[src/rtl/argmax_sequencer.sv]
// argmax_sequencer: streams NUM_CLASSES signed scores through one shared
// comparator, reports the winning class/score over valid/ready and latches
// the delivered class onto an active-low 7-segment display.
module argmax_sequencer #(
  parameter int NUM_CLASSES = 10,
  parameter int SCORE_WIDTH = 16
) (
  input  logic                   clock,
  input  logic                   reset,
  input  logic                   start,
  input  logic                   abort,
  input  logic                   score_valid,
  output logic                   score_ready,
  input  logic [SCORE_WIDTH-1:0] score_data,
  output logic                   result_valid,
  input  logic                   result_ready,
  output logic [3:0]             result_class,
  output logic [SCORE_WIDTH-1:0] result_score,
  output logic                   busy,
  output logic [6:0]             hex
);

  localparam logic [3:0] LAST_IDX  = 4'(NUM_CLASSES - 1);
  localparam logic [6:0] HEX_RESET = 7'b1110111;

  typedef enum logic [1:0] {
    IDLE    = 2'd0,
    COLLECT = 2'd1,
    HOLD    = 2'd2
  } state_t;

  state_t                         state_q;
  logic   [3:0]                   idx_q;
  logic   signed [SCORE_WIDTH-1:0] max_q;
  logic   [3:0]                   arg_q;
  logic   [3:0]                   result_class_q;
  logic   [SCORE_WIDTH-1:0]       result_score_q;
  logic   [6:0]                   hex_q;
  logic                           score_ready_q;
  logic                           result_valid_q;
  logic                           busy_q;

  logic                           accept;
  logic                           take_d;
  logic   signed [SCORE_WIDTH-1:0] max_d;
  logic   [3:0]                   arg_d;

  // Active-low {g,f,e,d,c,b,a} digit patterns; 10..15 show "E".
  function automatic logic [6:0] seg7(input logic [3:0] digit);
    logic [6:0] seg;
    case (digit)
      4'd0:    seg = 7'b1000000;
      4'd1:    seg = 7'b1111001;
      4'd2:    seg = 7'b0100100;
      4'd3:    seg = 7'b0110000;
      4'd4:    seg = 7'b0011001;
      4'd5:    seg = 7'b0010010;
      4'd6:    seg = 7'b0000010;
      4'd7:    seg = 7'b1111000;
      4'd8:    seg = 7'b0000000;
      4'd9:    seg = 7'b0011000;
      default: seg = 7'b0000110;
    endcase
    return seg;
  endfunction

  // Shared comparator: first score seeds the max, later ones replace it only
  // when strictly greater, so ties keep the lowest index.
  always_comb begin
    accept = 1'b0;
    take_d = 1'b0;
    max_d  = max_q;
    arg_d  = arg_q;
    accept = (state_q == COLLECT) && score_valid && !abort;
    take_d = (idx_q == '0) || ($signed(score_data) > max_q);
    if (take_d) begin
      max_d = $signed(score_data);
      arg_d = idx_q;
    end
  end

  // Frame FSM with registered handshake, status, result and display outputs.
  always_ff @(posedge clock or negedge reset) begin
    if (!reset) begin
      state_q        <= IDLE;
      idx_q          <= '0;
      max_q          <= '0;
      arg_q          <= '0;
      result_class_q <= '0;
      result_score_q <= '0;
      hex_q          <= HEX_RESET;
      score_ready_q  <= 1'b0;
      result_valid_q <= 1'b0;
      busy_q         <= 1'b0;
    end else begin
      case (state_q)
        IDLE: begin
          if (start && !abort) begin
            state_q       <= COLLECT;
            idx_q         <= '0;
            score_ready_q <= 1'b1;
            busy_q        <= 1'b1;
          end
        end
        COLLECT: begin
          if (abort) begin
            state_q       <= IDLE;
            score_ready_q <= 1'b0;
            busy_q        <= 1'b0;
          end else if (accept) begin
            max_q <= max_d;
            arg_q <= arg_d;
            idx_q <= idx_q + 4'd1;
            if (idx_q == LAST_IDX) begin
              // Result registers take the final comparison directly so they
              // only change when a frame actually completes.
              state_q        <= HOLD;
              score_ready_q  <= 1'b0;
              result_valid_q <= 1'b1;
              result_class_q <= arg_d;
              result_score_q <= max_d;
            end
          end
        end
        HOLD: begin
          if (abort) begin
            state_q        <= IDLE;
            result_valid_q <= 1'b0;
            busy_q         <= 1'b0;
          end else if (result_ready) begin
            state_q        <= IDLE;
            result_valid_q <= 1'b0;
            busy_q         <= 1'b0;
            hex_q          <= seg7(result_class_q);
          end
        end
        default: begin
          state_q        <= IDLE;
          score_ready_q  <= 1'b0;
          result_valid_q <= 1'b0;
          busy_q         <= 1'b0;
        end
      endcase
    end
  end

  assign score_ready  = score_ready_q;
  assign result_valid = result_valid_q;
  assign result_class = result_class_q;
  assign result_score = result_score_q;
  assign busy         = busy_q;
  assign hex          = hex_q;

endmodule
[config.mk]
export PLATFORM = asap7
export DESIGN_NAME = argmax_sequencer
export DESIGN_NICKNAME = d
export VERILOG_FILES = /design/src/rtl/argmax_sequencer.sv
export SDC_FILE = /design/constraint.sdc
export NUM_CORES = 1
export LEC_CHECK = 0
export BUFFER_PORTS_ARGS = -buffer_cell BUFx2_ASAP7_75t_R
export CORE_MARGIN = 3
export CORE_UTILIZATION = 36
export CORNER = TC
export CTS_BUF_LIST = BUFx4_ASAP7_75t_R BUFx8_ASAP7_75t_R
export CTS_CLUSTER_SIZE = 14
export DETAILED_ROUTE_END_ITERATION = 10
export PLACE_DENSITY_LB_ADDON = 0.05
export SLEW_MARGIN = 5
export SYNTH_ARGS = -nofsm -noshare
export SYNTH_HDL_FRONTEND = slang
export SYNTH_SLANG_ARGS = --single-unit
export TNS_END_PERCENT = 5
[constraint.sdc]
# times in ps, capacitances in fF
create_clock -name clock -period 425 [get_ports clock]
set_clock_uncertainty 15 [all_clocks]
set_input_delay 0 -clock clock [delete_from_list [all_inputs] [get_ports clock]]
set_output_delay 0 -clock clock [all_outputs]
set_load 1 [all_outputs]
# Yosys cells after proc, flatten, opt, wreduce, memory -nomap -nowiden
# Memories as Yosys holds them, arrays and structs flattened. A register that Yosys moved wholly into a read port is not among the register bits.
# Cells that the tools add are included.
[word_totals] ff_bits=49 mem_bits_ro=112 inputBits=22 output_inout_bits=30 memories=1
[memory_table] memory="(name not given)" words=16 word_bits=7 rd=1 rd_clocked_by_memory_dff=1 wr=0 line_no="51" rtl="case (digit)"
[classes] n_addsub=1 order_cmp=1 eq_ne=11 muxes=26 n_bitwise=3 reduce_logical=17
[ops] cell="> comparator 16 bit" count=1
[ops] cell="2-to-1 mux 16 bit" count=1
[ops] cell="2-to-1 mux 4 bit" count=4
[ops] cell="AND reduction 4 bit" count=4
[ops] cell="2-to-1 mux 2 bit" count=6
[ops] cell="2-to-1 mux 1 bit" count=10
[ops] cell="one-hot mux 1 bit (3 select lines)" count=3
[ops] cell="AND reduction 3 bit" count=3
[ops] cell="inequality test 2 bit, second input constant" count=4
[ops] cell="one-hot mux 4 bit (2 select lines)" count=1
[ops] cell="inequality test 3 bit, second input constant" count=2
[ops] cell="one-hot mux 2 bit (3 select lines)" count=1
[ops] cell="AND reduction 5 bit" count=1
[ops] cell="adder 4 x 1 -> 4 bit, second input constant" count=1
[ops] cell="== test 4 bit, second input constant" count=1
[ops] cell="logical NOT 4 bit" count=1
[ops] cell="logical AND 1 bit" count=3
[ops] cell="inequality test 3 x 2 -> 1 bit, second input constant" count=1
[ops] cell="inverter 1 bit" count=3
[ops] cell="== test 2 x 1 -> 1 bit, second input constant" count=1
[ops] cell="== test 2 bit, second input constant" count=1
[ops] cell="logical NOT 1 bit" count=2
[ops] cell="logical NOT 2 bit" count=1
[ops] cell="inequality test 2 x 1 -> 1 bit, second input constant" count=1
[ops] cell="other kinds (2)" count=2

# Depth between registers and ports, before layout
# Gate-level depths: netlist (run 1).
[depth] depth_word=6 depth_mapped=9 depth_no_buf=7

# Worst setup path before layout (run 1)
# No wires, ideal clock.
[synth_timing] kind="register to register" from="reg max_q[12]" to="reg max_q[10]" setup_time_ps=18.8 t_arrival_ps=317.5 slack_ps=73.7 stages_incl_launch_ff=10 n_path_buf=2 period_less_slack_ps=351.3 cell_sequence="DFFASRHQNx1 > OR2x2 > AND5x2 > AND5x2 > OAI21x1 > NAND3x2 > BUFx6f > BUFx4f > AND4x1 > AO21x2"
[synth_between] elab_chain_len=3
[synth_rtl] item="start, declared" line_no="34" rtl="logic signed [SCORE_WIDTH-1:0] max_q;"
[synth_rtl] item="start signal, assigned" line_no="111" rtl="max_q <= max_d;"
[synth_rtl] item="> comparator 16 bit" line_no="75" rtl="take_d = (idx_q == '0) || ($signed(score_data) > max_q);"
[synth_rtl] item="logical OR 1 bit" line_no="75"
[synth_rtl] item="2-to-1 mux 16 bit" line_no="76" rtl="if (take_d) begin"
# No other way between the ends.
# A chain may end at the register's enable or synchronous reset.

# Final worst setup path (run 1)
[layout_timing] from="reg max_q[12]" to="reg max_q[8]"
# Same word-level chain as after synthesis.

==> results.ini, run 1 <==
[outcome]
outcome=completed

[grt]
grt_pass1_vias=3814
grt_pass1_wl_microns=2012
gr-total-overflow=0
groute.usage.overall_pct=4.793
grt_max_degree=41

[clocking]
cts-resized-gates=0
clk_latency_ps=62
numClockSinks=56
cts_tree=done
clockBufferDepth=2
cts_inserted_buffers=5
path_clk_slew_ps=32
h-tree-depth=2
cts-root-buf=BUFx4

[setup_path]
path_cells=OR2x2 > AND5x2 > AND5x2 > AO32x2 > AO21x2 > AO21x1 > BUFx3 > AO21x2
reg2reg_depth=8
max_stage_delay_ps=79
arrival_ps=431
required_ps=455
r2r_start=max_q[12]$_DFFE_PN0P_
crit_start=max_q[12]$_DFFE_PN0P_
startpoint_type=register
critical_path_class=reg -> reg
crit_path_top_delay_cell=DFFASRHQNx1
crit_path_end_kind=register
r2r_setup_slack_ps=24
r2r-end=max_q[8]$_DFFE_PN0P_
worst-path-max-fanout=17

[floorplanning]
die_y_microns=18.00
initial_core_util_pct=37.44
die_x_microns=18.00
die_area_sq_um=324.1
core_sq_um=138.6
io_pins=52
rows=43

[yosys]
syn_avg_cell_area_sq_um=0.1417
ys.flop_type=DFFASRHQNx1
ys_types=37
ys_warn_count=1
synthesis.area_sq_um=51.88
synth-seq-cells=56
syn_inst=366
async_reset_ff_share_pct=100.0
synth-seq-area-share_pct=40.92

[placement]
dp_hpwl_microns=895.1
place_area_sq_um=59.01
post-place-ws_ps=33.69
gp_congestion=0.5208
io_buffers=51

[min_path]
min_delay_path_depth=5
hp-class=in -> reg
hold_end=hex[3]$_DFFE_PN0P_
hp-start=abort

[routing]
vias=4023
drc=0
m4_length_microns=102
drt_pass1_iterations=4
vias_per_cell=6.595
ant_nets=0
wl_per_cell_microns=2.062
m2_length_microns=524
totalWireLength_microns=1258
dr_wl_m3_microns=577
drt_iter0_markers=96

[finish]
final_cell_mix=BUFx2 (111), INVx1 (63), DFFASRHQNx1 (56), TIEHIx1 (56), AND4x1 (40)
fin_nets=545
layout-drive-gt1-share_pct=33.59
final_common_cell=BUFx2
area_growth_pct=23.86
design_area_sq_um=64.25
antenna_cells=0

[power]
power_density_mw_per_mm2=8016
ir_drop_v=0.002873
leakage_uw=0.04734

[sta]
fmaxAchievable_ghz=2.494
period_minus_slack_ps=401.0
hold_viol=0
relSlewSlack_pct=38.02
fin_tns_setup_ps=0
worstMarginPinSlew_ps=198.3
fin_crit_sh_pct=94.36
setup_viol=0
fin_ws_ps=23.98
rsz0062_at_grt=false
slew_viol_final=0

[flow_run]
cap_viol_max_count=0

## final cells by class
type                            instances  area (sq um)
Clock buffer                            7        0.7873
Clock inverter                          1       0.08748
Fill cell                             765         74.30
Inverter                               63         2.756
Multi-Input combinational cell        220         25.30
Sequential cell                        56         21.23
Tap cell                               86         2.508
Tie cell                               56         2.449
Timing Repair Buffer                  121         9.142
## where the power goes
group | internal [uW] | switching (uW)
clock network | 34.7 | 51.0
registers | 182 | 44.3
logic | 94.7 | 108
## metal layers
metal  vias up  part of all wire [%]  GRT usage [%]
M7           -                     0              0
M6           0                     0              0
M5           0                   4.3          1.831
M4          39                   8.1          1.665
M3         182                    46          8.883
M2        2259                    42          11.02
M1        1543                     -              -
## synthesized netlist by cell type (7+ instances only)
| master | n | share of area, % |
|---|---|---|
| XOR2x2 | 7 | 2.2 |
| NAND2x1 | 14 | 2.4 |
| BUFx2 | 15 | 2.1 |
| AND4x1 | 40 | 7.9 |
| AND3x1 | 21 | 3.5 |
| NOR2x1 | 9 | 1.5 |
| OR2x2 | 7 | 1.2 |
| AOI21x1 | 20 | 4.5 |
| OAI21x1 | 7 | 1.6 |
| AOI221x1 | 15 | 5.9 |
| DFFASRHQNx1 | 56 | 41 |
| INVx1 | 63 | 5.3 |
| AO21x1 | 17 | 2.9 |
| AO21x2 | 7 | 1.4 |
| OA211x2 | 7 | 1.6 |
## how the worst max path moves through the flow
stage	slack [ps]	depth (start not counted)	to
after floorplan	74	9	max_q[10]$_DFFE_PN0P_
after global placement	39	8	max_q[8]$_DFFE_PN0P_
after detailed placement	34	8	max_q[9]$_DFFE_PN0P_
after CTS	26	8	max_q[9]$_DFFE_PN0P_
after global routing	12	8	max_q[9]$_DFFE_PN0P_
final	24	8	max_q[8]$_DFFE_PN0P_
## sequential cells by signal, indices dropped and copies added, names as in the netlist
signal and flops:
max_q 16, result_score 16, hex 7, arg_q 4
idx_q 4, result_class 4, state_q 2, busy 1
result_valid 1, score_ready 1
## timing repair
| action | 4_1_cts | 5_1_grt |
|---|---|---|
| hold buffers | 60 | 0 |
| endpoints found under the hold margin | 95 | 0 |
| setup buffers | 0 | 0 |
## metrics by stage
step	instances	utilization, %	total power (uW)	hold WS [ps]
global route	610	46.37	537.1	2.348
CTS	610	46.37	518.7	0.003761
floorplan	421	-	399.7	-41.67
finish	610	46.37	515.1	1.630
global placement	542	42.59	423.3	27.82
detailed placement	542	42.59	424.7	27.23
## critical path: cells and delay by family, from the launching register on
family	cells	cell delay, ps
flip-flops	1	79
AND/OR/NAND/NOR	3	113
buffers and inverters	1	47
AO/OA/AOI/OAI	4	126
## cell families after synthesis
| family | Yosys count | share of synthesized area, % |
|---|---|---|
| AO/OA/AOI/OAI | 91 | 22.29 |
| flip-flops | 56 | 40.92 |
| AND/OR/NAND/NOR | 116 | 22.46 |
| other | 1 | 0.08432 |
| buffers and inverters | 89 | 10.23 |
| XOR/XNOR | 11 | 3.513 |
| adder cells (fa/ha/maj) | 2 | 0.5059 |
No activity file was read; power rests on OpenSTA's default activity.
==> inputs of run 2 (changes only) <==
==> constraint.sdc (replaced) <==
# times in ps, capacitances in fF
create_clock -name clock -period 425 [get_ports clock]
set_clock_uncertainty 15 [all_clocks]
set_input_delay 63.75 -clock clock [delete_from_list [all_inputs] [get_ports clock]]
set_output_delay 63.75 -clock clock [all_outputs]
set_load 1 [all_outputs]
==> results.ini, run 2 (synthesis gave the netlist of run 1 again) <==
[setup_path]
required_ps=452  ; -2 ps
crit_start=max_q[12]$_DFFE_PN0P_
worst-path-max-fanout=9  ; -8
crit_path_end_kind=register
startpoint_type=register
r2r_setup_slack_ps=31  ; +7 ps
r2r-end=max_q[1]$_DFFE_PN0P_
critical_path_class=reg -> reg
crit_path_end=max_q[1]$_DFFE_PN0P_
reg2reg_depth=8  ; unchanged
r2r_start=max_q[12]$_DFFE_PN0P_
arrival_ps=422  ; -9 ps

[sta]
fin_crit_sh_pct=92.79  ; -1.6 points
fin_tns_setup_ps=0  ; unchanged
hold_viol=0  ; unchanged
setup_viol=0  ; unchanged
fmaxAchievable_ghz=2.536  ; +1.7%
slew_viol_final=0  ; unchanged
fin_ws_ps=30.63  ; +6.647 ps
worstMarginPinSlew_ps=190.0  ; -8.340 ps
period_minus_slack_ps=394.4  ; -6.647 ps
holdWs_ps=20.09  ; +18.46 ps
relSlewSlack_pct=40.62  ; +2.6 points
rsz0062_at_grt=false

[finish]
fin_nets=486  ; -11%
final_cell_mix=INVx1 (63), DFFASRHQNx1 (56), TIEHIx1 (56)
final_common_cell=INVx1
antenna_cells=0  ; unchanged
area_growth_pct=15.46
layout-drive-gt1-share_pct=25.16  ; -8.4 points

[floorplanning]
rows=43  ; unchanged
initial_core_util_pct=37.44  ; unchanged
die_area_sq_um=324.1  ; unchanged
core_sq_um=138.6  ; unchanged
io_pins=52  ; unchanged
die_y_microns=18.00  ; unchanged
die_x_microns=18.00  ; unchanged

[grt]
grt_max_degree=40  ; -2.4%
gr-total-overflow=0  ; unchanged
groute.usage.overall_pct=4.521  ; -0.27 points
grt_pass1_vias=3418  ; -10%
grt_pass1_wl_microns=1892  ; -6.0%

[placement]
dp_hpwl_microns=920.1  ; +2.8%
gp_congestion=0.5421  ; +4.1%
io_buffers=51  ; unchanged
post-place-ws_ps=22.62  ; -11.07 ps

[clocking]
clk_latency_ps=61  ; about the same
h-tree-depth=2  ; unchanged
cts_tree=done
numClockSinks=56  ; unchanged
cts-root-buf=BUFx4
clockBufferDepth=2  ; unchanged
path_clk_slew_ps=31  ; about the same
hold_buffers=0  ; -100%
cts_inserted_buffers=5  ; unchanged
cts-resized-gates=0  ; unchanged
postCtsSetupBuffers=0  ; unchanged

[power]
power.internal_uw=300.0  ; -3.7%
power_density_mw_per_mm2=8381  ; +4.6%
switching_share_pct=40.23  ; +0.73 points
ir_drop_v=0.002389  ; -17%
switching_power_uw=202.0  ; -0.73%
p_seq_share_pct=45.4  ; +1.4 points
leakage_uw=0.04278  ; -9.6%
p_clk_share_pct=16.1  ; -0.5 points
comb_power_share_pct=38.5  ; -0.9 points

[routing]
vias=3704  ; -7.9%
drt_pass1_iterations=4  ; unchanged
drt_iter0_markers=157  ; +64%
ant_nets=0  ; unchanged
wl_per_cell_microns=2.229  ; +8.1%
vias_per_cell=6.722  ; +1.9%
totalWireLength_microns=1228  ; -2.4%
drc=0  ; unchanged

[min_path]
hp-class=in -> async

[outcome]
outcome=completed

[flow_run]
cap_viol_max_count=0  ; unchanged

## run 2: worst min path at each step
| stage | cells past startpoint | from | to | slack (ps) |
|---|---|---|---|---|
| floorplan | 0 | reset | hex[0]$_DFFE_PN1P_ | 22 |
| detailed placement | 1 | arg_q[0]$_DFFE_PN0P_ | arg_q[0]$_DFFE_PN0P_ | 44 |
| global route | 3 | result_ready | result_valid$_DFFE_PN0P_ | 20 |
| finish | 1 | reset | hex[3]$_DFFE_PN0P_ | 20 |
| global placement | 1 | hex[3]$_DFFE_PN0P_ | hex[3]$_DFFE_PN0P_ | 43 |
| CTS | 3 | result_ready | busy$_DFFE_PN0P_ | 20 |
## run 2: worst max-delay path, stage by stage (launching register included)
cell and delay (ps):
DFFASRHQNx1 80, OR2x2 33, AND5x2 45, AND5x2 37
OAI21x1 24, AO21x2 37, AO21x1 44, BUFx3 41
AOI21x1 17
## run 2: layer usage
layer | global-route usage, % | wire [microns] | vias to the layer above
M1 | - | - | 1422
M2 | 10.37 | 510 | 2101
M3 | 8.312 | 566 | 146
M4 | 1.749 | 92 | 35
M5 | 1.683 | 59 | 0
M6 | 0 | 0 | 0
M7 | 0 | 0 | -
## run 2: area by class of cell
cell class	instances	area, sq um
sequential	56	21.23
tap	86	2.508
clock inverter	2	0.1166
fill	734	78.66
timing repair buffer	62	4.855
multi-input combinational	220	25.30
tie	56	2.449
clock buffer	6	0.6853
inverter	63	2.756
## run 2: power by group through the flow
stage	Sequential (uW)	Clock, uW	Combinational (uW)
after floorplan	224	0	176
after global placement	233	0	193
after detailed placement	232	0	194
after CTS	228	84.1	194
after global routing	231	87.3	203
final	228	81.1	193
## run 2: through the flow
| stage | utilization, % | power (uW) | cell area (sq um) | instances |
|---|---|---|---|---|
| after global routing | 43.23 | 521.9 | 59.89 | 551 |
| after global placement | 42.65 | 426.0 | 59.09 | 543 |
| after detailed placement | 42.65 | 426.3 | 59.09 | 543 |
| final | 43.23 | 502.0 | 59.89 | 551 |
| after floorplan | - | 399.7 | 54.28 | 421 |
| after CTS | 43.23 | 506.1 | 59.89 | 551 |
==> inputs of run 3 (changes only) <==
Settings changed: ABC_AREA set to 1, CTS_CLUSTER_DIAMETER set to 25.
==> results.ini, run 3 <==
[outcome]
outcome=completed

[setup_path]
r2r_start=max_q[15]$_DFFE_PN0P_
required_ps=453  ; about the same
crit_path_top_delay_cell=DFFASRHQNx1
crit_family=flip-flops
startpoint_type=register
crit_path_end_kind=register
worst-path-max-fanout=9  ; unchanged
crit_start=max_q[15]$_DFFE_PN0P_
cp_num_buf_inv=3  ; +2
max_stage_delay_ps=102  ; +21 ps
critical_path_class=reg -> reg
arrival_ps=410  ; -12 ps
critPathMostFrequentCell=AOI21x1
path_cells=NOR2x1 > AOI21x1 > INVx1 > NOR2x1 > OAI21x1 > INVx1 > AOI21x1 > BUFx3 > OAI21x1 > NAND2x1 > AOI21x1

[yosys]
synth.top_cells.by_count=INVx1 (69), DFFASRHQNx1 (56), NAND2x1 (51), AOI21x1 (50), NOR2x1 (47)
syn_avg_cell_area_sq_um=0.1346  ; -5.0%
syn_inst=455  ; +24%
synthTopCellsByArea=DFFASRHQNx1 (35%), AOI21x1 (9.5%), NAND2x1 (7.3%)
synth-seq-area-share_pct=34.67  ; -6.3 points
ys_types=31  ; -16%
yosysMostFrequentCell=INVx1
ys_warn_count=1  ; unchanged
synth_top_area_share_pct=34.67  ; -6.3 points
synth-seq-cells=56  ; unchanged
ys.flop_type=DFFASRHQNx1
synthesis.area_sq_um=61.24  ; +18%
async_reset_ff_share_pct=100.0  ; unchanged
synth_largest_area_cell=DFFASRHQNx1

[floorplanning]
rows=47  ; +9.3%
core_sq_um=165.1  ; +19%
die_area_sq_um=362.6  ; +12%
io_pins=52  ; unchanged
die_y_microns=19.04  ; +5.8%
initial_core_util_pct=37.08  ; -0.36 points
die_x_microns=19.04  ; +5.8%

[finish]
seqCellArea_sq_um=21.23  ; unchanged
fin_nets=576  ; +19%
multi_input_area_sq_um=34.26  ; +35%
layout-drive-gt1-share_pct=27.93  ; +2.8 points
antenna_cells=0  ; unchanged
final_cell_mix=INVx1 (69), DFFASRHQNx1 (56), TIEHIx1 (56)
fillCellCount=867  ; +18%
area_growth_pct=13.67
final_common_cell=INVx1

[routing]
m2_length_microns=521  ; +2.2%
vias=3927  ; +6.0%
drt_iter0_markers=55  ; -65%
ant_nets=0  ; unchanged
drt_pass1_iterations=2  ; -2
wl_per_cell_microns=1.978  ; -11%
top_layer=M5
vias_per_cell=6.051  ; -10%
drc=0  ; unchanged
m4_length_microns=109  ; +18%
dr_wl_m3_microns=606  ; +7.1%
totalWireLength_microns=1284  ; +4.6%

[clocking]
numClockSinks=56  ; unchanged
clockBufferDepth=2  ; unchanged
h-tree-depth=2  ; unchanged
cts-root-buf=BUFx4
clk_latency_ps=62  ; about the same
postCtsSetupBuffers=0  ; unchanged
cts-resized-gates=0  ; unchanged
path_clk_slew_ps=32  ; about the same
cts_inserted_buffers=5  ; unchanged
hold_buffers=0  ; unchanged
cts_tree=done

[power]
leakage_uw=0.04844  ; +13%
power.total_uw=726.9  ; +45%
ir_drop_v=0.001967  ; -18%
power_density_mw_per_mm2=10440  ; +25%

[grt]
grt_pass1_vias=3758  ; +9.9%
grt_max_degree=33  ; -18%
groute.usage.overall_pct=4.313  ; -0.21 points
gr-total-overflow=0  ; unchanged
grt_pass1_wl_microns=2012  ; +6.3%

[sta]
fin_crit_sh_pct=89.87  ; -2.9 points
relSlewSlack_pct=40.08  ; -0.54 points
fin_tns_setup_ps=0  ; unchanged
fmaxAchievable_ghz=2.618  ; +3.3%
rsz0062_at_grt=false
setup_viol=0  ; unchanged
worstMarginPinSlew_ps=191.7  ; +1.729 ps
slew_viol_final=0  ; unchanged
hold_viol=0  ; unchanged
period_minus_slack_ps=381.9  ; -12.44 ps

[placement]
io_buffers=51  ; unchanged
dp_hpwl_microns=1007  ; +9.5%
gp_congestion=0.5242  ; -3.3%

[flow_run]
cap_viol_max_count=0  ; unchanged

[min_path]
hp-class=in -> async

## run 3: changes by cell type after synthesis, moves of 20 or more
cell     delta
NOR2x1     +38
AOI21x1    +30
OAI21x1    +20
AND4x1     -40
AND2x2     +28
NAND2x1    +37
## run 3: metrics by stage
step	hold WS, ps	cell area [sq um]	setup slack, ps	std cells	utilization (%)
finish	0.6603	69.60	43.07	649	42.15
global placement	43.69	68.88	43.99	641	41.71
floorplan	22.08	63.64	109.5	510	-
global route	0.2637	69.60	24.54	649	42.15
CTS	1.939	69.60	40.82	649	42.15
detailed placement	43.66	68.88	43.44	641	41.71
## run 3: path summary, 6_finish.rpt
check                                                     to  slack, ps  cells after the start
worst max register to register          max_q[6]$_DFFE_PN0P_         43                     11
max in group asynchronous       result_score[11]$_DFFE_PN0P_        286                      2
worst max-delay path                    max_q[6]$_DFFE_PN0P_         43                     11
worst min register to register            hex[1]$_DFFE_PN1P_         42                      1
worst min-delay path                      hex[3]$_DFFE_PN0P_        0.7                      1
min in group clock                    state_q[0]$_DFFE_PN0P_         14                      3
## run 3: worst register-to-register path, stage delays in order, from the launching register on
cell         delay [ps]
DFFASRHQNx1         102
NOR2x1               42
AOI21x1              20
INVx1                12
NOR2x1               15
OAI21x1              17
INVx1                14
AOI21x1              28
BUFx3                44
OAI21x1              20
NAND2x1              21
AOI21x1              16
## run 3: kinds of logic after synthesis
logic type | share of synthesized area, %
XOR/XNOR | 6.333
buffers and inverters | 9.310
AND/OR/NAND/NOR | 29.83
AO/OA/AOI/OAI | 19.79
other | 0.07143
flip-flops | 34.67
## run 3: routing by layer
metal,vias to the layer above,track usage (%)
M2,2206,9.374
M5,0,1.040
M6,0,0
M3,138,8.453
M4,32,2.096
M7,-,0
M1,1551,-
## run 3: where the power goes
| part | internal, uW | switching [uW] | total [uW] |
|---|---|---|---|
| sequential | 163 | 65.8 | 229 |
| clock | 24.4 | 52.0 | 76.4 |
| combinational | 180 | 241 | 421 |
| total | 368 | 359 | 727 |
## run 3: area by class of cell
cell class | instances | area share (%)
Inverter | 70 | 4.420
Multi-Input combinational cell | 302 | 49.22
Sequential cell | 56 | 30.50
Clock inverter | 3 | 0.3142
Timing Repair Buffer | 63 | 7.352
Tap cell | 94 | 3.938
Clock buffer | 5 | 0.7331
Tie cell | 56 | 3.519
